### src/rtl/pp_hazard_ctrl_if.sv
// pp_hazard_ctrl_if: signal bundle between the CPU pipeline and the hazard controller.
//   Pipeline -> controller: ID/EX/MEM/WR register fields and control bits, EX_MDStart, Redirect.
//   Controller -> pipeline: PC/IFID/IDEX enables, the three flushes, FwdA/FwdB, MD_Busy,
//   MD_Done, StallCnt, FlushCnt.
//   modport master = pipeline side, modport slave = hazard controller side.
interface pp_hazard_ctrl_if #(
    parameter int RW    = 5,
    parameter int CNT_W = 16
);
    logic [RW-1:0]    ID_Rs, ID_Rt;
    logic             ID_UseRs, ID_UseRt;
    logic [RW-1:0]    EX_Rs, EX_Rt, EX_Rw;
    logic             EX_RegWr, EX_MemtoReg, EX_MDStart;
    logic [RW-1:0]    MEM_Rw;
    logic             MEM_RegWr;
    logic [RW-1:0]    WR_Rw;
    logic             WR_RegWr;
    logic             Redirect;

    logic             PC_EN, IFID_EN, IDEX_EN;
    logic             IFID_Flush, IDEX_Flush, EXMEM_Flush;
    logic [1:0]       FwdA, FwdB;
    logic             MD_Busy, MD_Done;
    logic [CNT_W-1:0] StallCnt, FlushCnt;

    modport master (
        output ID_Rs, ID_Rt, ID_UseRs, ID_UseRt,
        output EX_Rs, EX_Rt, EX_Rw, EX_RegWr, EX_MemtoReg, EX_MDStart,
        output MEM_Rw, MEM_RegWr, WR_Rw, WR_RegWr, Redirect,
        input  PC_EN, IFID_EN, IDEX_EN, IFID_Flush, IDEX_Flush, EXMEM_Flush,
        input  FwdA, FwdB, MD_Busy, MD_Done, StallCnt, FlushCnt
    );

    modport slave (
        input  ID_Rs, ID_Rt, ID_UseRs, ID_UseRt,
        input  EX_Rs, EX_Rt, EX_Rw, EX_RegWr, EX_MemtoReg, EX_MDStart,
        input  MEM_Rw, MEM_RegWr, WR_Rw, WR_RegWr, Redirect,
        output PC_EN, IFID_EN, IDEX_EN, IFID_Flush, IDEX_Flush, EXMEM_Flush,
        output FwdA, FwdB, MD_Busy, MD_Done, StallCnt, FlushCnt
    );
endinterface

### src/rtl/pp_hazard_ctrl.sv
// pp_hazard_ctrl: hazard controller for the 5-stage pipeline.
//   EX-operand forwarding select, load-use stall, multi-cycle EX stall (IDLE/BUSY FSM with
//   down-counter), control-hazard flush (depth set by BR_STAGE), and saturating stall/flush
//   performance counters.
//   Ports: Clk  - rising-edge clock
//          Clr  - synchronous active-high reset
//          hz   - pp_hazard_ctrl_if.slave bundle (pipeline fields in, enables/flushes/selects out)
module pp_hazard_ctrl #(
    parameter int RW       = 5,
    parameter int MD_LAT   = 4,
    parameter int BR_STAGE = 2,
    parameter int CNT_W    = 16
) (
    input logic              Clk,
    input logic              Clr,
    pp_hazard_ctrl_if.slave  hz
);
    localparam int CW = $clog2(MD_LAT + 1);

    localparam logic [0:0] IDLE = 1'b0;
    localparam logic [0:0] BUSY = 1'b1;

    localparam logic [1:0] FWD_RF  = 2'b00;
    localparam logic [1:0] FWD_MEM = 2'b01;
    localparam logic [1:0] FWD_WR  = 2'b10;

    logic [0:0]       state;
    logic [CW-1:0]    cnt;
    logic [CNT_W-1:0] stall_cnt, flush_cnt;
    logic             busy, mds, lu, pc_en;

    function automatic logic [1:0] fwd_sel(
        input logic [RW-1:0] src,
        input logic          mem_wr,
        input logic [RW-1:0] mem_rw,
        input logic          wr_wr,
        input logic [RW-1:0] wr_rw
    );
        if (mem_wr && mem_rw != '0 && mem_rw == src)
            return FWD_MEM;
        else if (wr_wr && wr_rw != '0 && wr_rw == src)
            return FWD_WR;
        else
            return FWD_RF;
    endfunction

    always_comb begin
        busy = (state == BUSY);
        mds  = (!busy && hz.EX_MDStart) || (busy && cnt != '0);
        lu   = hz.EX_MemtoReg && hz.EX_RegWr && hz.EX_Rw != '0 &&
               ((hz.ID_UseRs && hz.ID_Rs == hz.EX_Rw) ||
                (hz.ID_UseRt && hz.ID_Rt == hz.EX_Rw));
    end

    always_comb begin
        if (Clr) begin
            hz.FwdA = FWD_RF;
            hz.FwdB = FWD_RF;
        end else begin
            hz.FwdA = fwd_sel(hz.EX_Rs, hz.MEM_RegWr, hz.MEM_Rw, hz.WR_RegWr, hz.WR_Rw);
            hz.FwdB = fwd_sel(hz.EX_Rt, hz.MEM_RegWr, hz.MEM_Rw, hz.WR_RegWr, hz.WR_Rw);
        end
    end

    // Priority: Clr > Redirect > multi-cycle stall > load-use.
    always_comb begin
        pc_en          = 1'b1;
        hz.IFID_EN     = 1'b1;
        hz.IDEX_EN     = 1'b1;
        hz.IFID_Flush  = 1'b0;
        hz.IDEX_Flush  = 1'b0;
        hz.EXMEM_Flush = 1'b0;
        if (Clr) begin
            hz.IFID_Flush  = 1'b1;
            hz.IDEX_Flush  = 1'b1;
            hz.EXMEM_Flush = 1'b1;
        end else if (hz.Redirect) begin
            hz.IFID_Flush  = 1'b1;
            hz.IDEX_Flush  = 1'b1;
            hz.EXMEM_Flush = (BR_STAGE == 2);
        end else if (mds) begin
            // ID/EX is held, not bubbled, so a coincident load-use needs no bubble here.
            pc_en          = 1'b0;
            hz.IFID_EN     = 1'b0;
            hz.IDEX_EN     = 1'b0;
            hz.EXMEM_Flush = 1'b1;
        end else if (lu) begin
            pc_en          = 1'b0;
            hz.IFID_EN     = 1'b0;
            hz.IDEX_Flush  = 1'b1;
        end
    end

    assign hz.PC_EN    = pc_en;
    assign hz.MD_Busy  = busy;
    assign hz.MD_Done  = busy && cnt == '0 && !Clr;
    assign hz.StallCnt = stall_cnt;
    assign hz.FlushCnt = flush_cnt;

    always_ff @(posedge Clk) begin
        if (Clr || hz.Redirect) begin
            state <= IDLE;
            cnt   <= '0;
        end else begin
            case (state)
                IDLE: begin
                    if (hz.EX_MDStart) begin
                        state <= BUSY;
                        cnt   <= CW'(MD_LAT - 1);
                    end
                end
                default: begin
                    if (cnt == '0)
                        state <= IDLE;
                    else
                        cnt <= cnt - CW'(1);
                end
            endcase
        end
    end

    always_ff @(posedge Clk) begin
        if (Clr) begin
            stall_cnt <= '0;
            flush_cnt <= '0;
        end else begin
            if (!pc_en && stall_cnt != '1)
                stall_cnt <= stall_cnt + CNT_W'(1);
            if (hz.Redirect && flush_cnt != '1)
                flush_cnt <= flush_cnt + CNT_W'(1);
        end
    end
endmodule

### src/flat_wrapper.sv
// flat-port wrapper written by rule: the top's interface ports become plain ports
module pp_hazard_ctrl_flat 
#(
    parameter int RW       = 5,
    parameter int MD_LAT   = 4,
    parameter int BR_STAGE = 2,
    parameter int CNT_W    = 16
)
  (Clk, Clr, hz_ID_Rs, hz_ID_Rt, hz_ID_UseRs, hz_ID_UseRt, hz_EX_Rs, hz_EX_Rt, hz_EX_Rw, hz_EX_RegWr, hz_EX_MemtoReg, hz_EX_MDStart, hz_MEM_Rw, hz_MEM_RegWr, hz_WR_Rw, hz_WR_RegWr, hz_Redirect, hz_PC_EN, hz_IFID_EN, hz_IDEX_EN, hz_IFID_Flush, hz_IDEX_Flush, hz_EXMEM_Flush, hz_FwdA, hz_FwdB, hz_MD_Busy, hz_MD_Done, hz_StallCnt, hz_FlushCnt);
  pp_hazard_ctrl_if #(.RW(RW), .CNT_W(CNT_W)) hz_i ();
  input logic Clk;
  input logic Clr;
  input wire logic [$bits(hz_i.ID_Rs)-1:0] hz_ID_Rs;
  input wire logic [$bits(hz_i.ID_Rt)-1:0] hz_ID_Rt;
  input wire logic [$bits(hz_i.ID_UseRs)-1:0] hz_ID_UseRs;
  input wire logic [$bits(hz_i.ID_UseRt)-1:0] hz_ID_UseRt;
  input wire logic [$bits(hz_i.EX_Rs)-1:0] hz_EX_Rs;
  input wire logic [$bits(hz_i.EX_Rt)-1:0] hz_EX_Rt;
  input wire logic [$bits(hz_i.EX_Rw)-1:0] hz_EX_Rw;
  input wire logic [$bits(hz_i.EX_RegWr)-1:0] hz_EX_RegWr;
  input wire logic [$bits(hz_i.EX_MemtoReg)-1:0] hz_EX_MemtoReg;
  input wire logic [$bits(hz_i.EX_MDStart)-1:0] hz_EX_MDStart;
  input wire logic [$bits(hz_i.MEM_Rw)-1:0] hz_MEM_Rw;
  input wire logic [$bits(hz_i.MEM_RegWr)-1:0] hz_MEM_RegWr;
  input wire logic [$bits(hz_i.WR_Rw)-1:0] hz_WR_Rw;
  input wire logic [$bits(hz_i.WR_RegWr)-1:0] hz_WR_RegWr;
  input wire logic [$bits(hz_i.Redirect)-1:0] hz_Redirect;
  output wire logic [$bits(hz_i.PC_EN)-1:0] hz_PC_EN;
  output wire logic [$bits(hz_i.IFID_EN)-1:0] hz_IFID_EN;
  output wire logic [$bits(hz_i.IDEX_EN)-1:0] hz_IDEX_EN;
  output wire logic [$bits(hz_i.IFID_Flush)-1:0] hz_IFID_Flush;
  output wire logic [$bits(hz_i.IDEX_Flush)-1:0] hz_IDEX_Flush;
  output wire logic [$bits(hz_i.EXMEM_Flush)-1:0] hz_EXMEM_Flush;
  output wire logic [$bits(hz_i.FwdA)-1:0] hz_FwdA;
  output wire logic [$bits(hz_i.FwdB)-1:0] hz_FwdB;
  output wire logic [$bits(hz_i.MD_Busy)-1:0] hz_MD_Busy;
  output wire logic [$bits(hz_i.MD_Done)-1:0] hz_MD_Done;
  output wire logic [$bits(hz_i.StallCnt)-1:0] hz_StallCnt;
  output wire logic [$bits(hz_i.FlushCnt)-1:0] hz_FlushCnt;
  assign hz_i.ID_Rs = hz_ID_Rs;
  assign hz_i.ID_Rt = hz_ID_Rt;
  assign hz_i.ID_UseRs = hz_ID_UseRs;
  assign hz_i.ID_UseRt = hz_ID_UseRt;
  assign hz_i.EX_Rs = hz_EX_Rs;
  assign hz_i.EX_Rt = hz_EX_Rt;
  assign hz_i.EX_Rw = hz_EX_Rw;
  assign hz_i.EX_RegWr = hz_EX_RegWr;
  assign hz_i.EX_MemtoReg = hz_EX_MemtoReg;
  assign hz_i.EX_MDStart = hz_EX_MDStart;
  assign hz_i.MEM_Rw = hz_MEM_Rw;
  assign hz_i.MEM_RegWr = hz_MEM_RegWr;
  assign hz_i.WR_Rw = hz_WR_Rw;
  assign hz_i.WR_RegWr = hz_WR_RegWr;
  assign hz_i.Redirect = hz_Redirect;
  assign hz_PC_EN = hz_i.PC_EN;
  assign hz_IFID_EN = hz_i.IFID_EN;
  assign hz_IDEX_EN = hz_i.IDEX_EN;
  assign hz_IFID_Flush = hz_i.IFID_Flush;
  assign hz_IDEX_Flush = hz_i.IDEX_Flush;
  assign hz_EXMEM_Flush = hz_i.EXMEM_Flush;
  assign hz_FwdA = hz_i.FwdA;
  assign hz_FwdB = hz_i.FwdB;
  assign hz_MD_Busy = hz_i.MD_Busy;
  assign hz_MD_Done = hz_i.MD_Done;
  assign hz_StallCnt = hz_i.StallCnt;
  assign hz_FlushCnt = hz_i.FlushCnt;
  pp_hazard_ctrl #(.RW(RW), .MD_LAT(MD_LAT), .BR_STAGE(BR_STAGE), .CNT_W(CNT_W)) u_core (.Clk(Clk), .Clr(Clr), .hz(hz_i));
endmodule
### config.mk
export PLATFORM = asap7
export DESIGN_NAME = pp_hazard_ctrl_flat
export DESIGN_NICKNAME = d
export VERILOG_FILES = /design/src/rtl/pp_hazard_ctrl_if.sv /design/src/rtl/pp_hazard_ctrl.sv /design/src/flat_wrapper.sv
export SDC_FILE = /design/constraint.sdc
export NUM_CORES = 1
export LEC_CHECK = 0
export BUFFER_PORTS_ARGS = -buffer_cell BUFx4_ASAP7_75t_R
export CORE_ASPECT_RATIO = 1.4
export CORE_UTILIZATION = 56
export CORNER = TC
export CTS_CLUSTER_DIAMETER = 25
export DETAILED_ROUTE_END_ITERATION = 7
export PLACE_DENSITY = 0.86
export SLEW_MARGIN = 20
export SYNTH_ARGS = -nofsm -noshare
export SYNTH_HDL_FRONTEND = slang
export SYNTH_SLANG_ARGS = --single-unit
export TNS_END_PERCENT = 100
### constraint.sdc
# times in ps, capacitances in fF
create_clock -name Clk -period 490 [get_ports Clk]
set_input_delay 0 -clock Clk [delete_from_list [all_inputs] [get_ports Clk]]
set_output_delay 0 -clock Clk [all_outputs]
set_load 1 [all_outputs]
==> impl_metrics.tcl, run 1 <==
set metrics [dict create \
    status "finished clean" \
    place_congestion 0.614 \
    die_area_um2 102 \
    path_max_fanout 10 \
    cts_tree "done" \
    port_buffers 88 \
    wl_m2_um 248 \
    finalCriticalPeriod_ps 351 \
    core_um2 63.8 \
    dr.first_iter.drc_count 47 \
    relSlewSlack 0.715 \
    crit_arrival_ps 394 \
    dp_hpwl_um 634 \
    std_cell_rows 35 \
    ant_nets 0 \
    wl_m4_um 76 \
    clk_pin_slew_ps 35 \
    drtPass1Iterations 4 \
    grt_usage 0.0929 \
    synth_cell_types 31 \
    synthTopCellsByArea "DFFHQNx1, XNOR2x2, XOR2x2, AND3x1, INVx1" \
    nFillCells 356 \
    min_from "hz_Redirect" \
    required_ps 533 \
    cts-buffers-inserted 5 \
    peakVddDrop_v 0.00156 \
    cellPowerDensity_nw_per_um2 3840 \
    die_w_um 8.83 \
    layout.cells.non_filler 457 \
    post_drt_wl_per_cell_um 1.66 \
    drv_slew 0 \
    cts_root_buf "BUFx2" \
    worstSetupPathType "flip-flop to flip-flop" \
    start_util 0.573 \
    timing.fmax_mhz 2850 \
    grt_max_degree 29 \
    final-hold-violation-count 0 \
    nets 431 \
    reg2reg_depth 6 \
    cts_hold_buffers 6 \
    finalSetupViolCount 0 \
    clock-sinks 36 \
    ys_seq_area_frac 0.287 \
    antenna_cells 0 \
    grt_pass1_wl_mm 1.25 \
    grt_remaining_overflow 0 \
    route.m3.wl_um 399 \
    hp-class "input pin to flip-flop" \
    die_y_um 11.6 \
    area_delta_synth_final_pct 31.7 \
    htree_levels 2 \
    rrSetupSlack_ps 139 \
    avgSynthCellArea_um2 0.126 \
    synth_fp_nets 336 \
    clkLatencyLatePin_ps 52 \
    synth.ff_latch_count 36 \
    yosysTopAreaCell "DFFHQNx1" \
    drc 0 \
    cp-end-kind "flip-flop" \
    vias 2882 \
    ys.warnings.count 1 \
    tightest_slew_ps 91.2 \
    r2r_end "u_core.hz.StallCnt[0]" \
    cts_resized 0 \
    netlist_instances 291 \
    reg2reg_from "u_core.hz.StallCnt[2]" \
    fin_worst_skew_ps 5.42 \
    start_kind "flip-flop" \
    maxCapViolations 0 \
    min_to "u_core.hz.FlushCnt[0]" \
    leakage_nw 46.4 \
    io_pins 89 \
    post_cts.repair.setup_buffers 0 \
    clockBufferDepth 2 \
    setup_tns_ps 0 \
    routed_wl_um 759 \
    synth_top_cell_area_share 0.287 \
    fin_crit_sh 0.716 \
    dp.cells 442 \
    drt-vias-per-instance 6.31 \
    p_total_uw 185 \
    grt_pass1_vias 2892 \
    hold_depth 4 \
    rsz0062_at_grt "no" \
    drive_gt1_frac 0.475 \
    syn_area_um2 36.5 \
]
## cells in the mapped netlist
library cell,instances
AND2x2,12
AND3x1,20
AND4x1,10
AND5x1,2
AO21x1,13
AO222x2,1
AO31x2,3
AO32x1,1
AOI211x1,2
AOI21x1,1
BUFx2,5
BUFx3,1
BUFx6f,2
DFFHQNx1,36
INVx1,40
INVx2,1
NAND2x1,13
NAND3x1,1
NOR2x1,14
NOR3x1,3
OA211x2,6
OA21x2,2
OA222x2,1
OAI21x1,10
OR2x2,9
OR3x1,18
OR4x1,11
OR4x2,1
OR5x1,8
XNOR2x2,26
XOR2x2,18
## flip-flops by register name (all words and copies together) (netlist names)
name	flops
u_core.hz.FlushCnt	16
u_core.cnt	3
u_core.hz.MD_Busy	1
u_core.hz.StallCnt	16
## through the flow
stage	worst slack (ps)	instance area, um^2	hold WS [ps]	util
floorplan	175	36.5	11.6	-
global placement	145	46.9	31.8	0.735
detailed placement	139	46.9	31.9	0.735
CTS	140	48.1	1.83	0.753
global route	129	48.1	4.67	0.755
finish	139	48.1	5.67	0.755
## placed cells by master (no fill, tap or decap), types with 3 or more instances in the layout
cell type and instances:
OR4x1 11, XNOR2x2 26, OR2x2 9, DFFHQNx1 36
BUFx2 13, AO31x2 3, AO21x1 13, AND2x2 12
OA211x2 6, OR5x1 8, OAI21x1 10, XOR2x2 18
INVx1 40, AND4x1 10, OR3x1 18, NOR3x1 3
BUFx4 88, AND3x1 20, NAND2x1 13, NOR2x1 14
## power breakdown
group	total [mW]	switching (mW)	internal (mW)	leakage [nW]
Clock	0.0506	0.0289	0.0217	0.793
Sequential	0.0887	0.00127	0.0874	7.90
Combinational	0.0457	0.0172	0.0284	37.7
## metal layers
metal | GRT usage | up-vias | share of wire
M1 | - | 1188 | -
M5 | 0.0362 | 0 | 0.045
M4 | 0.0381 | 43 | 0.10
M6 | 0 | 0 | 0
M3 | 0.208 | 152 | 0.53
M7 | 0 | - | 0
M2 | 0.167 | 1499 | 0.33
## area by class of cell
type / count / area, um^2 / share of cell area
inverter: 41 / 1.81 / 0.0376
clock inverter: 1 / 0.0729 / 0.00151
tap: 70 / 2.04 / 0.0424
timing repair buffer: 96 / 9.58 / 0.199
multi-input combinational: 206 / 23.5 / 0.488
sequential: 36 / 10.5 / 0.218
clock buffer: 7 / 0.642 / 0.0133
## worst max path at each step
| stage | start | end | depth (start not counted) |
|---|---|---|---|
| after global placement | u_core.hz.StallCnt[2] | u_core.hz.StallCnt[0] | 6 |
| after CTS | u_core.hz.StallCnt[2] | u_core.hz.StallCnt[0] | 6 |
| after global routing | u_core.hz.StallCnt[3] | u_core.hz.StallCnt[0] | 6 |
| final | u_core.hz.StallCnt[2] | u_core.hz.StallCnt[0] | 6 |
| after detailed placement | u_core.hz.StallCnt[2] | u_core.hz.StallCnt[0] | 6 |
| after floorplan | u_core.hz.StallCnt[2] | u_core.hz.StallCnt[0] | 8 |
## kinds of logic (layout without fill, tap and decap cells)
family,Yosys count,in the layout,synth area share
AOI/OAI and AO/OA,40,40,0.132
xor gates and xnor gates,44,44,0.193
buffers and inverters,49,145,0.0698
DFF,36,36,0.287
and+or+nand+nor,122,122,0.317
## critical path, stage by stage (launching register included)
cell and delay (ps):
DFFHQNx1 68, OR5x1 65, OR3x1 59, OR3x1 42, AND4x1 46, XNOR2x2 41, AND2x2 20
(Power assumes the default switching activity.)
==> inputs of run 2 (changes only) <==
- ABC_AREA: not set -> 1
- CORE_UTILIZATION: 56 -> 55
- PLACE_DENSITY: 0.86 -> 0.83
- clock period: 490 -> 350 ps (I/O delays scaled with it)
==> run 2 against run 1 <==
Against the previous run: utilization fell by 3.9 points; sequential share of layout area fell by 2.7 points; clock power grew 28%; synthesized area rose by 20%; sequential power increased by 41%; clock skew shrank 1.0 ps; sequential cell count stayed put; worst setup slack got worse by 120 ps; final area rose by 15%; wire length increased by 5.7%; combinational power is 43% higher; highest routed layer unchanged.
==> impl_metrics.tcl, run 2 <==
set metrics [dict create \
    tightest_slew_ps 138 \
    final_cell_mix "BUFx4, INVx1, NAND2x1" \
    drt-vias-per-instance 5.93 \
    timing.fmax_mhz 3010 \
    synthTopCellsByArea "DFFHQNx1, XOR2x2, AOI21x1, NAND2x1, OAI21x1" \
    cts_root_buf "BUFx2" \
    io_pins 89 \
    drv_slew 0 \
    dp_hpwl_um 669 \
    synth_flop_cell "DFFHQNx1" \
    std_cell_rows 38 \
    synth_fp_nets 400 \
    min_from "hz_Redirect" \
    start_kind "flip-flop" \
    drive_gt1_frac 0.417 \
    setup_tns_ps 0 \
    clockBufferDepth 2 \
    synth_comb_area_leader "simple AND/OR/NAND/NOR gates" \
    peakVddDrop_v 0.00186 \
    nets 492 \
    seqCellArea_um2 10.5 \
    wl_m2_um 259 \
    synthArstFlopShare 0 \
    reg2reg_from "u_core.hz.FlushCnt[0]" \
    final_common_cell "BUFx4" \
    grt_usage 0.0877 \
    yosysTopAreaCell "DFFHQNx1" \
    ant_nets 0 \
    drtPass1Iterations 3 \
    die_w_um 9.54 \
    maxCapViolations 0 \
    pwr-share-seq 0.490 \
    synth.most_common_cell "INVx1" \
    finalCriticalPeriod_ps 332 \
    yosys.area_share.simple 0.287 \
    ys_seq_area_frac 0.240 \
    place_congestion 0.577 \
    cts-buffers-inserted 5 \
    worstSetupPathType "flip-flop to primary output" \
    leakage_nw 51.6 \
    core_um2 77.0 \
    grt_pass1_vias 3204 \
    crit_arrival_ps 332 \
    syn_area_um2 43.8 \
    port_buffers 88 \
    clk_pin_slew_ps 32 \
    grt_remaining_overflow 0 \
    hp-class "input pin to flip-flop" \
    synthTopCellsByCount "INVx1, NAND2x1, XOR2x2" \
    synth_compound_area_frac 0.205 \
    multiInputGateArea_um2 29.2 \
    vias 3106 \
    synth_top_cell_area_share 0.240 \
    clkPwrFrac 0.254 \
    power_frac_comb 0.257 \
    utilization 0.716 \
    synth.ff_latch_count 36 \
    swShare 0.280 \
    die_area_um2 120 \
    synth-adder-area-share 0 \
    grt_max_degree 34 \
    netlist_instances 355 \
    route.m3.wl_um 420 \
    drc 0 \
    area_delta_synth_final_pct 25.8 \
    reg2reg_depth 8 \
    highest_layer "M5" \
    ys.warnings.count 1 \
    die_y_um 12.6 \
    cts_tree "done" \
    fin_worst_skew_ps 4.38 \
    post_drt_wl_per_cell_um 1.53 \
    required_ps 350 \
    p_int_uw 184 \
    clkLatencyLatePin_ps 52 \
    start_util 0.569 \
    fin_crit_sh 0.949 \
    relSlewSlack 0.569 \
    synth_cell_types 30 \
    routed_wl_um 802 \
    hold_depth 5 \
    avgSynthCellArea_um2 0.123 \
    p_sw_uw 71.4 \
    cp-end-kind "primary output" \
    dr.first_iter.drc_count 28 \
    critPathLaunch "u_core.hz.MD_Busy" \
    grt_pass1_wl_mm 1.37 \
    finalSetupViolCount 0 \
    status "finished clean" \
    htree_levels 2 \
    antenna_cells 0 \
    nFillCells 429 \
    clock-sinks 36 \
    path_max_fanout 19 \
    final-hold-violation-count 0 \
    cellPowerDensity_nw_per_um2 4630 \
    wl_m4_um 90 \
    rsz0062_at_grt "no" \
    synthXorXnorAreaFrac 0.176 \
]
-- run 2: cell types whose count changed after synthesis, moves of 19 or more --
cell,change
AOI21x1,+34
NAND2x1,+31
NOR2x1,+19
OAI21x1,+22
XOR2x2,+21
-- run 2: final cells by class --
class                   instances  area share
repair buffers                 98       0.178
clock buffers                   8      0.0114
flip-flops and latches         36       0.191
multi-input cells             247       0.531
inverters                      59      0.0492
well taps                      76      0.0402
-- run 2: cells by family after synthesis --
family	after synthesis
buffers and inverters	72
and+or+nand+nor	120
AOI/OAI and AO/OA	79
DFF	36
xor gates and xnor gates	48
-- run 2: stage by stage --
| step | hold slack [ps] | worst slack (ps) | cells | cell area [um^2] | power, mW |
|---|---|---|---|---|---|
| 6_report | 6.36 | 17.8 | 524 | 55.1 | 0.255 |
| 5_1_grt | 3.69 | 3.43 | 524 | 55.1 | 0.263 |
| 3_3_place_gp | 45.8 | 51.5 | 511 | 54.1 | 0.195 |
| 4_1_cts | 3.61 | 6.12 | 524 | 55.1 | 0.257 |
| 3_5_place_dp | 46.5 | 47.9 | 511 | 54.1 | 0.195 |
| 2_1_floorplan | 26.2 | 53.4 | 355 | 43.8 | 0.172 |
-- run 2: worst max-delay path: stages (launching register included) --
cell and delay [ps]:
DFFHQNx2 78, INVx3 15, AND4x1 35, AOI21x1 19
AND2x4 27, AOI21x1 22, BUFx4f 42, BUFx4 37
-- run 2: power groups by stage --
stage / Clock (mW) / Sequential (mW) / Combinational (mW)
final: 0.0648 / 0.125 / 0.0655
after global routing: 0.0699 / 0.125 / 0.0681
after global placement: 0 / 0.130 / 0.0642
after CTS: 0.0662 / 0.125 / 0.0656
after floorplan: 0 / 0.130 / 0.0419
after detailed placement: 0 / 0.130 / 0.0648
-- run 2: worst paths after layout --
check	slack, ps	endpoint
worst min-delay path	6	u_core.hz.FlushCnt[14]
worst max register to register	38	u_core.hz.FlushCnt[6]
worst min register to register	59	u_core.hz.FlushCnt[15]
worst max-delay path	18	hz_IFID_EN
-- run 2: layer usage --
layer	GRT usage	vias up
M7	0	-
M6	0	0
M5	0.0315	0
M4	0.0490	38
M3	0.184	150
M2	0.164	1627
M1	-	1291
-- run 2: repair_timing --
| action | CTS | global route |
|---|---|---|
| hold endpoints to repair | 7 | 0 |
| gates resized for setup | 0 | 2 |
| hold buffers | 5 | 0 |
| setup endpoints to repair | 0 | 2 |
| setup buffers | 0 | 0 |
==> inputs of run 3 (changes only) <==
- ABC_AREA: 1 -> not set
- CORE_UTILIZATION: 55 -> 53
- PLACE_DENSITY: 0.83 -> 0.82
==> run 3 against run 2 <==
Against the previous run: clock-buffer cell count is 1 lower; clock power rose by 4.0%; final area decreased by 11%; combinational power fell by 1%; total power is 0.28% higher; hold slack got worse by 3.1 ps; register-to-register slack got worse by 13 ps; clock skew is 1.5 ps higher; critical path type is now flip-flop to flip-flop.
==> impl_metrics.tcl, run 3 (synthesis results as in run 1) <==
set metrics [dict create \
    finalSetupViolCount 0 \
    drv_slew 0 \
    clkLatencyLatePin_ps 54 \
    clock-sinks 36 \
    maxCapViolations 0 \
    multiInputGateArea_um2 23.5 \
    rsz0062_at_grt "no" \
    final-hold-violation-count 0 \
    required_ps 389 \
    dpl_worst_slack_ps 28.3 \
    htree_levels 2 \
    die_y_um 11.8 \
    crit_arrival_ps 365 \
    cts_hold_buffers 5 \
    pwr-share-seq 0.484 \
    min_from "hz_EX_MDStart" \
    utilization 0.722 \
    die_w_um 9.02 \
    grt_pass1_vias 2898 \
    hold_depth 5 \
    reg2reg_depth 6 \
    clkPwrFrac 0.263 \
    post_drt_wl_per_cell_um 1.65 \
    swShare 0.263 \
    peakVddDrop_v 0.00173 \
    path_max_fanout 16 \
    dp.cells 453 \
    clockBufferDepth 2 \
    grt_usage 0.0898 \
    grt_pass1_wl_mm 1.23 \
    cts_root_buf "BUFx2" \
    nFillCells 351 \
    io_pins 89 \
    drtPass1Iterations 3 \
    reg2reg_from "u_core.hz.MD_Busy" \
    p_int_uw 189 \
    place_congestion 0.616 \
    seqCellArea_um2 10.5 \
    port_buffers 88 \
    core_um2 67.7 \
    place_area_um2 47.7 \
    layout.cells.non_filler 467 \
    fin_crit_sh 0.929 \
    tightest_slew_ps 96.0 \
    antenna_cells 0 \
    cp-end-kind "flip-flop" \
    post_cts.repair.setup_buffers 0 \
    ant_nets 0 \
    routed_wl_um 770 \
    cellPowerDensity_nw_per_um2 5240 \
    stdcell_area_um2 48.9 \
    hp-class "input pin to flip-flop" \
    start_kind "flip-flop" \
    worstSetupPathType "flip-flop to flip-flop" \
    relSlewSlack 0.700 \
    area_delta_synth_final_pct 33.7 \
    dp_hpwl_um 639 \
    cts_tree "done" \
    setup_tns_ps 0 \
    final_common_cell "BUFx4" \
    cts_resized 0 \
    timing.fmax_mhz 3070 \
    drc 0 \
    final_cell_mix "BUFx4, INVx1, DFFHQNx1" \
    power_frac_comb 0.253 \
    p_sw_uw 67.4 \
    clk_pin_slew_ps 35 \
    worst_slack_ps 24.7 \
    status "finished clean" \
    drive_gt1_frac 0.486 \
    grt_remaining_overflow 0 \
    r2r_end "u_core.hz.StallCnt[11]" \
    die_area_um2 107 \
    nets 439 \
    min_to "u_core.cnt[2]" \
    finalCriticalPeriod_ps 325 \
    std_cell_rows 36 \
    drt-vias-per-instance 6.31 \
    grt_max_degree 29 \
    fin_worst_skew_ps 5.89 \
    rrSetupSlack_ps 25 \
    start_util 0.540 \
    leakage_nw 47.9 \
    vias 2945 \
    dr.first_iter.drc_count 52 \
    cts-buffers-inserted 5 \
]
run 3: metrics by stage:
stage	power, mW	hold slack, ps
2_1_floorplan	0.168	11.6
3_3_place_gp	0.192	32.2
3_5_place_dp	0.193	32.2
4_1_cts	0.257	0.621
5_1_grt	0.263	1.13
6_report	0.256	3.26
run 3: final cells by class:
type,count,area share
inverter,41,0.0370
clock inverter,1,0.00149
clock buffer,7,0.0122
multi-input combinational,206,0.481
sequential,36,0.215
tap,72,0.0430
timing repair buffer,104,0.211
run 3: how the worst max path moves through the flow:
stage                                startpoint                      to  slack [ps]  cells past startpoint
after floorplan           u_core.hz.StallCnt[2]   u_core.hz.StallCnt[0]          35                      8
after global placement    u_core.hz.StallCnt[1]  u_core.hz.StallCnt[11]          33                      7
after detailed placement  u_core.hz.StallCnt[1]  u_core.hz.StallCnt[11]          28                      7
after CTS                 u_core.hz.StallCnt[1]  u_core.hz.StallCnt[11]          29                      7
after global routing          u_core.hz.MD_Busy  u_core.hz.StallCnt[11]          17                      6
final                         u_core.hz.MD_Busy  u_core.hz.StallCnt[11]          25                      6
run 3: power groups by stage:
stage               clock [mW]  sequential (mW)  combinational [mW]
global route            0.0716            0.124              0.0671
floorplan                    0            0.129              0.0388
finish                  0.0674            0.124              0.0648
CTS                     0.0680            0.124              0.0648
detailed placement           0            0.129              0.0636
global placement             0            0.129              0.0630
run 3: worst max-delay path, stage by stage, from the launching register on:
cell	delay (ps)
DFFHQNx1	77
INVx1	31
AND4x1	31
OA222x2	30
OR4x2	70
OR5x1	58
OAI21x1	10
run 3: metal layers:
| layer | share of wire | global-route usage | vias to the layer above | routed length (um) |
|---|---|---|---|---|
| M4 | 0.11 | 0.0405 | 36 | 85 |
| M1 | - | - | 1204 | - |
| M3 | 0.52 | 0.197 | 160 | 400 |
| M7 | 0 | 0 | - | 0 |
| M5 | 0.049 | 0.0366 | 0 | 38 |
| M2 | 0.32 | 0.163 | 1545 | 246 |
| M6 | 0 | 0 | 0 | 0 |
